$ cat src/rtl/id_ex_operand_stage_if.sv
// rtl/id_ex_operand_stage_if.sv - decode, forwarding and ALU-operand bundle for the ID/EX stage
// The master drives decode, forwarding and pipeline control; the slave is the operand stage.
interface id_ex_operand_stage_if #(
   parameter int XLEN   = 32,
   parameter int REG_AW = 5
);
   logic              stall;
   logic              flush;
   logic              id_valid;
   logic [XLEN-1:0]   id_pc;
   logic [XLEN-1:0]   id_rs1_data;
   logic [XLEN-1:0]   id_rs2_data;
   logic [XLEN-1:0]   id_imm;
   logic [REG_AW-1:0] id_rs1;
   logic [REG_AW-1:0] id_rs2;
   logic [REG_AW-1:0] id_rd;
   logic              id_alu_src;
   logic [2:0]        id_alu_op;
   logic              id_reg_write;
   logic              id_mem_read;
   logic              id_mem_write;
   logic [1:0]        id_result_src;

   logic [REG_AW-1:0] exm_rd;
   logic              exm_reg_write;
   logic [XLEN-1:0]   exm_result;
   logic [REG_AW-1:0] wb_rd;
   logic              wb_reg_write;
   logic [XLEN-1:0]   wb_result;

   logic [XLEN-1:0]   alu_a;
   logic [XLEN-1:0]   alu_b;
   logic [2:0]        alu_op;
   logic [XLEN-1:0]   ex_store_data;
   logic [XLEN-1:0]   ex_pc;
   logic [XLEN-1:0]   ex_imm;
   logic [REG_AW-1:0] ex_rd;
   logic              ex_valid;
   logic              ex_reg_write;
   logic              ex_mem_read;
   logic              ex_mem_write;
   logic [1:0]        ex_result_src;
   logic              load_use_hazard;

   modport master (
      output stall, flush, id_valid, id_pc, id_rs1_data, id_rs2_data, id_imm,
             id_rs1, id_rs2, id_rd, id_alu_src, id_alu_op, id_reg_write,
             id_mem_read, id_mem_write, id_result_src,
             exm_rd, exm_reg_write, exm_result, wb_rd, wb_reg_write, wb_result,
      input  alu_a, alu_b, alu_op, ex_store_data, ex_pc, ex_imm, ex_rd, ex_valid,
             ex_reg_write, ex_mem_read, ex_mem_write, ex_result_src, load_use_hazard
   );

   modport slave (
      input  stall, flush, id_valid, id_pc, id_rs1_data, id_rs2_data, id_imm,
             id_rs1, id_rs2, id_rd, id_alu_src, id_alu_op, id_reg_write,
             id_mem_read, id_mem_write, id_result_src,
             exm_rd, exm_reg_write, exm_result, wb_rd, wb_reg_write, wb_result,
      output alu_a, alu_b, alu_op, ex_store_data, ex_pc, ex_imm, ex_rd, ex_valid,
             ex_reg_write, ex_mem_read, ex_mem_write, ex_result_src, load_use_hazard
   );
endinterface

$ cat src/rtl/id_ex_operand_stage.sv
// rtl/id_ex_operand_stage.sv - ID/EX pipeline register with EX-stage operand forwarding
// Feeds the ALU directly and reports load-use hazards back to the hazard unit.
module id_ex_operand_stage #(
   parameter int XLEN   = 32,
   parameter int REG_AW = 5
) (
   input logic                   clk,
   input logic                   rst_n,
   id_ex_operand_stage_if.slave  bus
);

   typedef struct packed {
      logic              valid;
      logic [XLEN-1:0]   pc;
      logic [XLEN-1:0]   rs1_data;
      logic [XLEN-1:0]   rs2_data;
      logic [XLEN-1:0]   imm;
      logic [REG_AW-1:0] rs1;
      logic [REG_AW-1:0] rs2;
      logic [REG_AW-1:0] rd;
      logic              alu_src;
      logic [2:0]        alu_op;
      logic              reg_write;
      logic              mem_read;
      logic              mem_write;
      logic [1:0]        result_src;
   } ex_regs_t;

   ex_regs_t ex_q, ex_d;

   logic [XLEN-1:0] rs1_fwd;
   logic [XLEN-1:0] rs2_fwd;
   logic            id_reads_rs2;

   // EX/MEM is younger than MEM/WB, so its result wins; x0 is never forwarded.
   function automatic logic [XLEN-1:0] fwd_sel(
      input logic [REG_AW-1:0] src,
      input logic [XLEN-1:0]   rf_data,
      input logic              exm_we,
      input logic [REG_AW-1:0] exm_dst,
      input logic [XLEN-1:0]   exm_val,
      input logic              wb_we,
      input logic [REG_AW-1:0] wb_dst,
      input logic [XLEN-1:0]   wb_val
   );
      logic [XLEN-1:0] sel;
      sel = rf_data;
      if (exm_we && (exm_dst != '0) && (exm_dst == src)) begin
         sel = exm_val;
      end else if (wb_we && (wb_dst != '0) && (wb_dst == src)) begin
         sel = wb_val;
      end
      return sel;
   endfunction

   always_comb begin
      ex_d = ex_q;
      if (bus.flush) begin
         ex_d = '0;
      end else if (!bus.stall) begin
         ex_d.valid      = bus.id_valid;
         ex_d.pc         = bus.id_pc;
         ex_d.rs1_data   = bus.id_rs1_data;
         ex_d.rs2_data   = bus.id_rs2_data;
         ex_d.imm        = bus.id_imm;
         ex_d.rs1        = bus.id_rs1;
         ex_d.rs2        = bus.id_rs2;
         ex_d.rd         = bus.id_rd;
         ex_d.alu_src    = bus.id_alu_src;
         ex_d.alu_op     = bus.id_alu_op;
         ex_d.reg_write  = bus.id_reg_write;
         ex_d.mem_read   = bus.id_mem_read;
         ex_d.mem_write  = bus.id_mem_write;
         ex_d.result_src = bus.id_result_src;
      end
   end

   always_ff @(posedge clk or negedge rst_n) begin
      if (!rst_n) begin
         ex_q <= '0;
      end else begin
         ex_q <= ex_d;
      end
   end

   always_comb begin
      rs1_fwd = fwd_sel(ex_q.rs1, ex_q.rs1_data, bus.exm_reg_write, bus.exm_rd, bus.exm_result,
                        bus.wb_reg_write, bus.wb_rd, bus.wb_result);
      rs2_fwd = fwd_sel(ex_q.rs2, ex_q.rs2_data, bus.exm_reg_write, bus.exm_rd, bus.exm_result,
                        bus.wb_reg_write, bus.wb_rd, bus.wb_result);
   end

   assign bus.alu_a         = rs1_fwd;
   assign bus.alu_b         = ex_q.alu_src ? ex_q.imm : rs2_fwd;
   assign bus.ex_store_data = rs2_fwd;
   assign bus.alu_op        = ex_q.alu_op;
   assign bus.ex_pc         = ex_q.pc;
   assign bus.ex_imm        = ex_q.imm;
   assign bus.ex_rd         = ex_q.rd;
   assign bus.ex_valid      = ex_q.valid;
   assign bus.ex_result_src = ex_q.result_src;

   // A slot that is not valid must not have side effects downstream.
   assign bus.ex_reg_write  = ex_q.valid & ex_q.reg_write;
   assign bus.ex_mem_read   = ex_q.valid & ex_q.mem_read;
   assign bus.ex_mem_write  = ex_q.valid & ex_q.mem_write;

   // Stores consume rs2 as data even when B takes the immediate.
   assign id_reads_rs2 = !bus.id_alu_src || bus.id_mem_write;

   assign bus.load_use_hazard = ex_q.valid && ex_q.mem_read && (ex_q.rd != '0) && bus.id_valid &&
                                ((ex_q.rd == bus.id_rs1) || ((ex_q.rd == bus.id_rs2) && id_reads_rs2));

endmodule

$ cat src/flat_wrapper.sv
// flat-port wrapper written by rule: the top's interface ports become plain ports
module id_ex_operand_stage_flat 
#(
   parameter int XLEN   = 32,
   parameter int REG_AW = 5
)
  (clk, rst_n, bus_stall, bus_flush, bus_id_valid, bus_id_pc, bus_id_rs1_data, bus_id_rs2_data, bus_id_imm, bus_id_rs1, bus_id_rs2, bus_id_rd, bus_id_alu_src, bus_id_alu_op, bus_id_reg_write, bus_id_mem_read, bus_id_mem_write, bus_id_result_src, bus_exm_rd, bus_exm_reg_write, bus_exm_result, bus_wb_rd, bus_wb_reg_write, bus_wb_result, bus_alu_a, bus_alu_b, bus_alu_op, bus_ex_store_data, bus_ex_pc, bus_ex_imm, bus_ex_rd, bus_ex_valid, bus_ex_reg_write, bus_ex_mem_read, bus_ex_mem_write, bus_ex_result_src, bus_load_use_hazard);
  id_ex_operand_stage_if #(.XLEN(XLEN), .REG_AW(REG_AW)) bus_i ();
  input logic clk;
  input logic rst_n;
  input wire logic [$bits(bus_i.stall)-1:0] bus_stall;
  input wire logic [$bits(bus_i.flush)-1:0] bus_flush;
  input wire logic [$bits(bus_i.id_valid)-1:0] bus_id_valid;
  input wire logic [$bits(bus_i.id_pc)-1:0] bus_id_pc;
  input wire logic [$bits(bus_i.id_rs1_data)-1:0] bus_id_rs1_data;
  input wire logic [$bits(bus_i.id_rs2_data)-1:0] bus_id_rs2_data;
  input wire logic [$bits(bus_i.id_imm)-1:0] bus_id_imm;
  input wire logic [$bits(bus_i.id_rs1)-1:0] bus_id_rs1;
  input wire logic [$bits(bus_i.id_rs2)-1:0] bus_id_rs2;
  input wire logic [$bits(bus_i.id_rd)-1:0] bus_id_rd;
  input wire logic [$bits(bus_i.id_alu_src)-1:0] bus_id_alu_src;
  input wire logic [$bits(bus_i.id_alu_op)-1:0] bus_id_alu_op;
  input wire logic [$bits(bus_i.id_reg_write)-1:0] bus_id_reg_write;
  input wire logic [$bits(bus_i.id_mem_read)-1:0] bus_id_mem_read;
  input wire logic [$bits(bus_i.id_mem_write)-1:0] bus_id_mem_write;
  input wire logic [$bits(bus_i.id_result_src)-1:0] bus_id_result_src;
  input wire logic [$bits(bus_i.exm_rd)-1:0] bus_exm_rd;
  input wire logic [$bits(bus_i.exm_reg_write)-1:0] bus_exm_reg_write;
  input wire logic [$bits(bus_i.exm_result)-1:0] bus_exm_result;
  input wire logic [$bits(bus_i.wb_rd)-1:0] bus_wb_rd;
  input wire logic [$bits(bus_i.wb_reg_write)-1:0] bus_wb_reg_write;
  input wire logic [$bits(bus_i.wb_result)-1:0] bus_wb_result;
  output wire logic [$bits(bus_i.alu_a)-1:0] bus_alu_a;
  output wire logic [$bits(bus_i.alu_b)-1:0] bus_alu_b;
  output wire logic [$bits(bus_i.alu_op)-1:0] bus_alu_op;
  output wire logic [$bits(bus_i.ex_store_data)-1:0] bus_ex_store_data;
  output wire logic [$bits(bus_i.ex_pc)-1:0] bus_ex_pc;
  output wire logic [$bits(bus_i.ex_imm)-1:0] bus_ex_imm;
  output wire logic [$bits(bus_i.ex_rd)-1:0] bus_ex_rd;
  output wire logic [$bits(bus_i.ex_valid)-1:0] bus_ex_valid;
  output wire logic [$bits(bus_i.ex_reg_write)-1:0] bus_ex_reg_write;
  output wire logic [$bits(bus_i.ex_mem_read)-1:0] bus_ex_mem_read;
  output wire logic [$bits(bus_i.ex_mem_write)-1:0] bus_ex_mem_write;
  output wire logic [$bits(bus_i.ex_result_src)-1:0] bus_ex_result_src;
  output wire logic [$bits(bus_i.load_use_hazard)-1:0] bus_load_use_hazard;
  assign bus_i.stall = bus_stall;
  assign bus_i.flush = bus_flush;
  assign bus_i.id_valid = bus_id_valid;
  assign bus_i.id_pc = bus_id_pc;
  assign bus_i.id_rs1_data = bus_id_rs1_data;
  assign bus_i.id_rs2_data = bus_id_rs2_data;
  assign bus_i.id_imm = bus_id_imm;
  assign bus_i.id_rs1 = bus_id_rs1;
  assign bus_i.id_rs2 = bus_id_rs2;
  assign bus_i.id_rd = bus_id_rd;
  assign bus_i.id_alu_src = bus_id_alu_src;
  assign bus_i.id_alu_op = bus_id_alu_op;
  assign bus_i.id_reg_write = bus_id_reg_write;
  assign bus_i.id_mem_read = bus_id_mem_read;
  assign bus_i.id_mem_write = bus_id_mem_write;
  assign bus_i.id_result_src = bus_id_result_src;
  assign bus_i.exm_rd = bus_exm_rd;
  assign bus_i.exm_reg_write = bus_exm_reg_write;
  assign bus_i.exm_result = bus_exm_result;
  assign bus_i.wb_rd = bus_wb_rd;
  assign bus_i.wb_reg_write = bus_wb_reg_write;
  assign bus_i.wb_result = bus_wb_result;
  assign bus_alu_a = bus_i.alu_a;
  assign bus_alu_b = bus_i.alu_b;
  assign bus_alu_op = bus_i.alu_op;
  assign bus_ex_store_data = bus_i.ex_store_data;
  assign bus_ex_pc = bus_i.ex_pc;
  assign bus_ex_imm = bus_i.ex_imm;
  assign bus_ex_rd = bus_i.ex_rd;
  assign bus_ex_valid = bus_i.ex_valid;
  assign bus_ex_reg_write = bus_i.ex_reg_write;
  assign bus_ex_mem_read = bus_i.ex_mem_read;
  assign bus_ex_mem_write = bus_i.ex_mem_write;
  assign bus_ex_result_src = bus_i.ex_result_src;
  assign bus_load_use_hazard = bus_i.load_use_hazard;
  id_ex_operand_stage #(.XLEN(XLEN), .REG_AW(REG_AW)) u_core (.clk(clk), .rst_n(rst_n), .bus(bus_i));
endmodule
$ cat config.mk
export PLATFORM = asap7
export DESIGN_NAME = id_ex_operand_stage_flat
export DESIGN_NICKNAME = d
export VERILOG_FILES = /design/src/rtl/id_ex_operand_stage_if.sv /design/src/rtl/id_ex_operand_stage.sv /design/src/flat_wrapper.sv
export SDC_FILE = /design/constraint.sdc
export NUM_CORES = 1
export LEC_CHECK = 0
export ABC_AREA = 1
export BUFFER_PORTS_ARGS = -buffer_cell BUFx2_ASAP7_75t_R
export CAP_MARGIN = 20
export CORE_MARGIN = 2
export CORE_UTILIZATION = 45
export CORNER = BC
export DETAILED_ROUTE_END_ITERATION = 8
export PLACE_DENSITY = 0.74
export SYNTH_ARGS = -nofsm -noshare
export SYNTH_HDL_FRONTEND = slang
export SYNTH_SLANG_ARGS = --single-unit
$ cat constraint.sdc
# times in ps, capacitances in fF
create_clock -name clk -period 290 [get_ports clk]
set_input_delay 72.5 -clock clk [delete_from_list [all_inputs] [get_ports clk]]
set_output_delay 72.5 -clock clk [all_outputs]
set_load 5 [all_outputs]
==> metrics.cfg, run 1 <==
[grt]
grt_max_degree=50
grt_overflow=0
grt_pass1_vias=10500
grt_usage_pct=11.0
grt_pass1_wl_mm=6.47

[cells_and_area]
antennaDiodeCount=0
drive_gt1_share_pct=38.8
fin_nets=1802
area_delta_synth_final_pct=34.7

[detailed_routing]
firstDrtPassIters=4
drc=0
drt-m2-wl_mm=1.50
drt_iter0_markers=221
via_count=11400
avgViaCountPerCell=6.68
antenna_left=0
wl_m3_mm=1.87
wl_per_cell_um=2.60
routed_wl_mm=4.45
wl_m4_um=788

[placement]
place_ws_ps=-36.3
hpwl_mm=3.58
io_buffers=407
routabilityCongestion=0.605

[synth]
synth_area_leaders=DFFASRHQNx1 41%, AO22x1 14%, AOI21x1 8.2%, OAI21x1 7.9%, INVx1 6.9%
synth_async_sr_flop_share_pct=100
synth-seq-cells=153
syn_inst=1058
syn_avg_cell_area_um2=0.134
synth_common_cells=222 x INVx1, 155 x AO22x1, 153 x DFFASRHQNx1
yosysSeqAreaShare_pct=41.1
ys.flop_type=DFFASRHQNx1
yosysUniqueCellTypes=27
ys_warn_count=1
netlist_area_um2=141
yosys.area.top_type=DFFASRHQNx1
yosysMostFrequentCell=INVx1
netlist.area_leader.share_pct=41.1

[min_path]
hold_class=input pin to async pin

[floorplan]
start_util_pct=45.6
die_y_um=21.7
die_w_um=21.7
rows=65
fp.dieArea_um2=472
ios=408
design.core.area_um2=310

[clock_network]
cts-root-buf=BUFx4
cts_buffers=17
clockBufferDepth=2
insertion_delay_ps=63
clkSinkCount=153
clk_pin_slew_ps=14
cts_tree=built
htree_levels=4

[critical_path]
crit_type=flip-flop to primary output
startpoint_type=flip-flop
r2r_cells=3
r2r-end=u_core.ex_q[8]
max_stage_delay_ps=49
reg2reg_from=u_core.ex_q[8]
end_kind=primary output
worst-path-max-fanout=10
cpMaxStageDelayCell=DFFASRHQNx1
worst-path-buf-inv=4
r2r_setup_slack_ps=158
crit_required_ps=218
cp.arrival_ps=276
crit_top_cell=BUFx3
cp_top_family=buffers and inverters
crit_chain=BUFx3, XOR2x2, AND3x1, AND3x4, BUFx3, BUFx6f, AOI21x1, AOI21x1, BUFx3

[timing]
final_hold_viol_count=0
drv_slew=0
max_freq_mhz=2870
relSlewSlack_pct=53.4
setup_ws_ps=-58.2
fin_crit_ps=348
setup_tns_ps=-5143
worst_slew_pin_slew_ps=149
rsz0062_at_grt=true
setup_viol=96
fin_crit_sh_pct=120
fin_skew_ps=0

[power_and_ir_drop]
power_density_mw_per_mm2=10600
vdd_drop_max_mv=3.60
leakage_nw=101

[outcome]
status=finished with violations
violations=negative setup slack

[run]
drv_cap=0

[layout by cell type (no fill, tap or decap), types with 2 or more instances in the layout]
master        Yosys  layout
NAND2x1           3       3
BUFx6f            3      28
AOI21x1          99      99
XOR2x2            7       7
NOR2x2            2      36
BUFx12            0       3
BUFx2           121     324
NOR2x1          109      75
OR2x2            32      32
BUFx3            15     111
CKINVDCx5p33      0       2
AO22x1          155     155
NAND3x2           1       2
OAI21x1          96      96
INVx1           222     222
BUFx4f            3       4
BUFx10            0      17
BUFx4             0       2
NAND3x1           3       2
INVx3             1       2
INVx5             0       5
OR5x1             3       3
NOR3x1            3       3
TIEHIx1           1     153
DFFASRHQNx1     153     153
BUFx12f           0      13
XNOR2x2          19      19
[worst max-delay path by stage]
stage	startpoint	end	slack (ps)	depth (start not counted)
floorplan	bus_wb_rd[1]	bus_alu_a[10]	13	8
global placement	bus_wb_rd[1]	bus_alu_a[0]	-34	9
detailed placement	bus_wb_rd[0]	bus_alu_a[2]	-36	9
CTS	u_core.ex_q[23]	bus_alu_a[10]	-57	9
global route	u_core.ex_q[16]	bus_alu_b[21]	-71	10
finish	u_core.ex_q[23]	bus_alu_a[10]	-58	9
[area by class of cell]
cell class | instances | area [um2]
timing repair buffer | 482 | 41.6
tie | 153 | 6.69
multi-input combinational | 538 | 64.7
clock inverter | 10 | 1.39
clock buffer | 21 | 4.24
fill | 1607 | 120
inverter | 224 | 9.89
tap | 130 | 3.79
sequential | 153 | 58.0
[layer usage]
layer	global-route usage [%]	up-vias	part of all wire, %
M1	-	4215	-
M2	22.8	6071	34
M3	19.0	934	42
M4	8.29	204	18
M5	4.86	2	6.6
M6	0	0	0
M7	0	-	0
[report_power, final]
group	leakage (nW)	internal [mW]	switching [mW]
clock	4.80	0.434	0.339
sequential	16.3	0.576	0.0228
combinational	79.8	0.263	0.379
[flip-flops by register name, summed over array words and instances (netlist names)]
name                      count
u_core.bus.alu_op             3
u_core.bus.ex_imm            32
u_core.bus.ex_pc             32
u_core.bus.ex_rd              5
u_core.bus.ex_result_src      2
u_core.bus.ex_valid           1
u_core.ex_q                  78
[metrics by stage]
stage	utilization [%]	instances	hold WS (ps)	area, um2	power (mW)
2_1_floorplan	-	1210	44.8	148	1.01
3_3_place_gp	57.0	1655	46.2	177	1.21
3_5_place_dp	57.0	1655	46.1	177	1.22
4_1_cts	60.4	1700	17.7	187	2.02
5_1_grt	61.4	1711	15.4	190	2.07
6_report	61.4	1711	18.2	190	2.01
[timing repair]
item,CTS,global route
setup endpoints to repair,96,97
pin swaps,34,11
hold buffers,0,0
resized for setup,123,44
setup buffers,11,6
gates cloned,3,5
[logic make-up (layout without fill, tap and decap cells)]
family                 count (synthesis)  after routing  share of synthesized area (%)
XOR/XNOR                              26             26                           2.95
flip-flops                           153            153                           41.1
AO/OA/AOI/OAI                        353            353                           30.8
other                                  1            153                         0.0310
buffers and inverters                366            737                           14.7
AND/OR/NAND/NOR                      159            159                           10.5
Note: power is estimated with default switching activity, not from simulation.
==> run 2, diff against run 1 <==
- BUFFER_PORTS_ARGS: -buffer_cell BUFx2_ASAP7_75t_R -> -buffer_cell BUFx3_ASAP7_75t_R
==> run 2 against run 1 <==
Against the previous run:
- the flow still finishes with violations (negative setup slack)
- worst hold slack worse by 5.8 ps
- sequential cell count stayed put
- maximum frequency is 1.2% lower
- critical endpoint is now bus_alu_b[19]
==> metrics.cfg, run 2 (synthesis results as in run 1) <==
[critical_path]
startpoint_type=flip-flop
crit_type=flip-flop to primary output
cp_top_family=buffers and inverters
worst-path-buf-inv=3  ; -1
max_stage_delay_ps=50  ; about the same
crit_chain=BUFx3, XOR2x2, NAND2x1, NOR2x1, NAND3x2, BUFx6f, OAI21x1, OAI21x1, AOI21x1, BUFx3
end_kind=primary output
cp.arrival_ps=280  ; +4 ps
cpMaxStageDelayCell=DFFASRHQNx1
crit_required_ps=218  ; about the same
worst-path-max-fanout=10  ; unchanged

[min_path]
hold_class=input pin to async pin

[timing]
fin_skew_ps=0  ; unchanged
drv_slew=0  ; unchanged
setup_viol=96  ; unchanged
fin_crit_sh_pct=122  ; +1.5 points
fin_crit_ps=353  ; +4.37 ps
rsz0062_at_grt=true
worst_slew_pin_slew_ps=117  ; -32.6 ps
final_hold_viol_count=0  ; unchanged
setup_ws_ps=-62.6  ; -4.37 ps
max_freq_mhz=2840  ; -1.2%
relSlewSlack_pct=63.5  ; +10 points

[cells_and_area]
antennaDiodeCount=0  ; unchanged
final_cells=1718  ; +0.41%
design_area_um2=193  ; +1.5%
top_register=u_core.ex_q
layout_common_cells=446 x BUFx3, 222 x INVx1, 155 x AO22x1
fillers=1665  ; +3.6%
layout_commonest_cell=BUFx3
drive_gt1_share_pct=37.3  ; -1.5 points
final_util_pct=62.3  ; +0.92 points
fin_nets=1808  ; +0.33%
area_delta_synth_final_pct=36.7
multi_input_area_um2=63.1  ; -2.5%
largest_reg_flops=78  ; unchanged
ff_latch_area_um2=58.0  ; unchanged

[floorplan]
fp.dieArea_um2=472  ; unchanged
die_y_um=21.7  ; unchanged
start_util_pct=45.6  ; unchanged
design.core.area_um2=310  ; unchanged
die_w_um=21.7  ; unchanged
ios=408  ; unchanged
rows=65  ; unchanged

[detailed_routing]
drt_iter0_markers=204  ; -7.7%
avgViaCountPerCell=6.75  ; +1.0%
via_count=11600  ; +1.4%
wl_m3_mm=1.92  ; +2.5%
antenna_left=0  ; unchanged
wl_m4_um=833  ; +5.7%
wl_per_cell_um=2.64  ; +1.5%
drc=0  ; unchanged
firstDrtPassIters=4  ; unchanged
routed_wl_mm=4.54  ; +1.9%
drt-m2-wl_mm=1.48  ; -1.3%

[clock_network]
clockBufferDepth=2  ; unchanged
insertion_delay_ps=64  ; about the same
htree_levels=4  ; unchanged
cts_buffers=17  ; unchanged
cts_tree=built
cts-root-buf=BUFx4
clk_pin_slew_ps=13  ; about the same
clkSinkCount=153  ; unchanged

[grt]
grt_max_degree=48  ; -4.0%
grt_pass1_wl_mm=6.59  ; +1.7%
grt_overflow=0  ; unchanged
grt_pass1_vias=10600  ; +1.0%
grt_usage_pct=11.2  ; +0.20 points

[outcome]
status=finished with violations
violations=negative setup slack

[placement]
placed_area_um2=183  ; +3.6%
routabilityCongestion=0.621  ; +2.6%
placedCellCount=1663  ; +0.48%
io_buffers=407  ; unchanged
hpwl_mm=3.68  ; +2.8%

[power_and_ir_drop]
vdd_drop_max_mv=4.26  ; +19%
fin_total_pwr_mw=2.01  ; -0.11%
leakage_nw=107  ; +5.6%
power_density_mw_per_mm2=10400  ; -1.6%

[run]
drv_cap=0  ; unchanged

run 2: cell count changes in the layout (fill, tap and decap cells not counted), sizes merged:
cell	previous run	this run
BUF	503	509
INV	232	233
run 2: worst paths after layout:
path / from / to / slack (ps) / depth (start not counted)
max: u_core.ex_q[18] / bus_alu_b[19] / -63 / 10
min: rst_n / u_core.bus.ex_imm[15] / 12 / 1
max reg2reg: u_core.ex_q[8] / u_core.ex_q[8] / 153 / 3
min reg2reg: u_core.bus.ex_pc[18] / u_core.bus.ex_pc[18] / 47 / 2
max in group asynchronous: rst_n / u_core.bus.ex_rd[2] / 192 / 2
min in group clk: bus_id_alu_op[1] / u_core.bus.alu_op[1] / 18 / 2
run 2: worst register-to-register path, stage delays in order (launching register included):
cell and delay, ps:
DFFASRHQNx1 70, BUFx3 31, INVx1 8, AO22x1 16
run 2: area by class of cell:
class	count	area share [%]
Clock inverter	11	0.762
Sequential cell	153	30.0
Tap cell	130	1.96
Clock buffer	21	2.03
Multi-Input combinational cell	538	32.7
Inverter	224	5.10
Tie cell	153	3.46
Timing Repair Buffer	488	24.0
run 2: per-layer routing:
layer  vias to the layer above  part of all wire [%]  track usage, %
M6                           0                     0               0
M3                         977                    42            19.6
M4                         215                    18            8.99
M1                        4228                     -               -
M5                           4                   6.7            4.84
M2                        6167                    33            22.6
M7                           -                     0               0
run 2: through the flow:
step           setup TNS [ps]  worst slack [ps]  hold slack (ps)
4_1_cts                 -4923             -58.2             14.0
2_1_floorplan               0              13.1             44.8
6_report                -5002             -62.6             12.3
3_3_place_gp            -1724             -23.4             46.6
3_5_place_dp            -1792             -24.0             46.4
5_1_grt                 -6155             -73.7             11.8
run 2: what timing repair did:
| item | in CTS | in global routing |
|---|---|---|
| pin swaps | 9 | 8 |
| resized for setup | 39 | 13 |
| endpoints found under the setup margin | 96 | 97 |
| cloned | 3 | 4 |
| setup buffers | 7 | 9 |
| hold buffers | 0 | 0 |
run 2: where the power goes:
group          leakage [nW]  internal (mW)  switching, mW  total, mW
combinational          85.8          0.297          0.374      0.672
clock                  4.48          0.400          0.340      0.740
sequential             16.3          0.576         0.0241      0.600
total                   107           1.27          0.739       2.01
==> run 3, diff against run 2 <==
- ABC_AREA: 1 -> 0
- PLACE_DENSITY: 0.74 -> 0.73
- SKIP_LAST_GASP: unset -> 1
==> run 3 against run 2 <==
Against the previous run:
- the run still ends with negative setup slack unresolved
- routed wire length up 17%
- cell count up 12%
- sequential share of layout area down 2.6 points
- clock power down 2%
- clock skew unchanged
- worst setup slack worse by 14 ps
- largest cell class unchanged
- largest power group is now combinational cells
==> metrics.cfg, run 3 <==
[outcome]
status=finished with violations
violations=negative setup slack

[clock_network]
cts_buffers=17  ; unchanged
cts-root-buf=BUFx4
clkSinkCount=153  ; unchanged
cts_tree=built
insertion_delay_ps=65  ; about the same
clk_pin_slew_ps=14  ; about the same
htree_levels=4  ; unchanged
clockBufferDepth=2  ; unchanged

[grt]
grtUsagem2_pct=24.4  ; +1.9 points
grt_busiest_layer=M2
gr-usage-m4_pct=6.96  ; -2.0 points
grt_pass1_vias=12400  ; +17%
grtUsagem3_pct=21.3  ; +1.8 points
grt_max_degree=59  ; +23%
grt_usage_pct=11.7  ; +0.52 points
grt_pass1_wl_mm=7.68  ; +17%
grt_overflow=0  ; unchanged

[power_and_ir_drop]
leakage_nw=121  ; +13%
power_density_mw_per_mm2=10000  ; -4.0%
vdd_drop_max_mv=4.60  ; +7.9%

[floorplan]
die_y_um=22.9  ; +5.4%
ios=408  ; unchanged
fp.dieArea_um2=524  ; +11%
rows=69  ; +6.2%
start_util_pct=45.8  ; +0.25 points
design.core.area_um2=350  ; +13%
die_w_um=22.9  ; +5.4%

[critical_path]
cp_top_family=compound AO/OA/AOI/OAI gates
r2r_cells=5  ; +2
r2r_setup_slack_ps=162  ; +10 ps
startpoint=u_core.ex_q[17]
worstSetupEndpoint=bus_alu_b[1]
worst-path-max-fanout=10  ; unchanged
max_stage_delay_ps=54  ; +4 ps
worst-path-buf-inv=3  ; unchanged
end_kind=primary output
cp.arrival_ps=294  ; +14 ps
path_depth=8  ; -2
crit_required_ps=218  ; about the same
crit_type=flip-flop to primary output
reg2reg_from=u_core.ex_q[8]
cpMaxStageDelayCell=DFFASRHQNx1
crit_top_cell=BUFx6f
crit_chain=XOR2x1, OA211x2, BUFx6f, BUFx6f, AND4x1, AO221x1, AO22x2, BUFx3
startpoint_type=flip-flop
r2r-end=u_core.ex_q[8]

[cells_and_area]
final_cells=1916  ; +12%
area_delta_synth_final_pct=31.6
drive_gt1_share_pct=41.6  ; +4.3 points
final_util_pct=60.3  ; -2.0 points
fin_nets=1998  ; +11%
layout_commonest_cell=BUFx3
top_register=u_core.ex_q
fillers=1904  ; +14%
antennaDiodeCount=0  ; unchanged
layout_common_cells=418 x BUFx3, 262 x NAND2x1, 182 x AOI21x1
largest_reg_flops=78  ; unchanged

[run]
drv_cap=0  ; unchanged

[synth]
syn_avg_cell_area_um2=0.126  ; -5.5%
synth-seq-cells=153  ; unchanged
yosysMostFrequentCell=NAND2x1
synth_common_cells=264 x NAND2x1, 182 x AOI21x1, 176 x INVx1
synth_area_leaders=DFFASRHQNx1 36%, NAND2x1 14%, AOI21x1 13%, BUFx2 6.9%, INVx1 4.8%
ys_warn_count=1  ; unchanged
synth_async_sr_flop_share_pct=100  ; unchanged
syn_inst=1272  ; +20%
yosysUniqueCellTypes=29  ; +7.4%
yosys.area.top_type=DFFASRHQNx1
netlist.area_leader.share_pct=36.1  ; -4.9 points
netlist_area_um2=160  ; +14%
ys.flop_type=DFFASRHQNx1
yosysSeqAreaShare_pct=36.1  ; -4.9 points

[detailed_routing]
avgViaCountPerCell=7.12  ; +5.6%
via_count=13600  ; +18%
drt_iter0_markers=275  ; +35%
firstDrtPassIters=4  ; unchanged
routed_wl_mm=5.33  ; +17%
antenna_left=0  ; unchanged
wl_per_cell_um=2.78  ; +5.3%
drc=0  ; unchanged

[placement]
placedCellCount=1858  ; +12%
io_buffers=407  ; unchanged
hpwl_mm=4.03  ; +9.8%
place_ws_ps=-30.3  ; -6.25 ps
routabilityCongestion=0.591  ; -4.8%

[timing]
setup_tns_ps=-6392  ; -1390 ps
setup_ws_ps=-76.3  ; -13.7 ps
final_hold_viol_count=0  ; unchanged
rsz0062_at_grt=true
fin_skew_ps=0  ; unchanged
drv_slew=0  ; unchanged
setup_viol=97  ; +1.0%
fin_crit_ps=366  ; +13.7 ps
relSlewSlack_pct=41.0  ; -23 points
max_freq_mhz=2730  ; -3.7%
fin_crit_sh_pct=126  ; +4.7 points
worst_slew_pin_slew_ps=189  ; +72.2 ps

[min_path]
hold_class=input pin to async pin

run 3: cell families (layout without fill, tap and decap cells):
logic type	count (synthesis)	count (layout)	synth area share [%]
AOI/OAI and AO/OA	384	384	27.9
and+or+nand+nor	362	362	20.6
buffers and inverters	347	701	12.9
DFF	153	153	36.1
xor gates and xnor gates	25	25	2.52
other	1	153	0.0273
run 3: metrics by stage:
step / power, mW / hold slack [ps] / instance area (um2)
2_1_floorplan: 1.10 / 49.9 / 167
6_report: 2.11 / 17.6 / 211
3_3_place_gp: 1.36 / 50.9 / 201
3_5_place_dp: 1.37 / 51.4 / 201
4_1_cts: 2.10 / 15.0 / 209
5_1_grt: 2.17 / 15.4 / 211
run 3: power by group:
part | internal, mW | leakage [nW] | switching (mW) | total, mW
logic | 0.360 | 100 | 0.439 | 0.800
clock network | 0.362 | 4.31 | 0.363 | 0.725
registers | 0.567 | 16.3 | 0.0196 | 0.587
run 3: cell type report:
class | count | area, um2 | area share (%)
clock buffer | 17 | 3.37 | 1.59
clock inverter | 15 | 1.84 | 0.870
inverter | 176 | 7.73 | 3.66
multi-input combinational | 771 | 82.1 | 38.9
sequential | 153 | 58.0 | 27.5
tap | 138 | 4.02 | 1.91
tie | 153 | 6.69 | 3.17
timing repair buffer | 493 | 47.4 | 22.5
run 3: metal layers:
| layer | share of wire, % | routed length (um) | vias up |
|---|---|---|---|
| M1 | - | - | 4918 |
| M2 | 32 | 1730 | 7312 |
| M3 | 45 | 2400 | 1143 |
| M4 | 15 | 820 | 269 |
| M5 | 7.0 | 375 | 4 |
| M6 | 0 | 0 | 0 |
| M7 | 0 | 0 | - |
run 3: worst min-delay path by stage:
stage / start / cells past startpoint / end / slack [ps]
2_1_floorplan: u_core.ex_q[115] / 2 / u_core.ex_q[115] / 50
3_3_place_gp: u_core.ex_q[102] / 2 / u_core.ex_q[102] / 51
3_5_place_dp: u_core.ex_q[107] / 2 / u_core.ex_q[107] / 51
4_1_cts: bus_id_pc[31] / 3 / u_core.bus.ex_pc[31] / 15
5_1_grt: bus_id_pc[31] / 3 / u_core.bus.ex_pc[31] / 15
6_report: rst_n / 1 / u_core.bus.ex_imm[14] / 18
run 3: timing repair:
action | CTS | global route
gates cloned | 9 | 7
hold buffers | 0 | 0
setup endpoints to repair | 97 | 97
pin swaps | 18 | 12
setup buffers | 7 | 4
resized for setup | 37 | 64
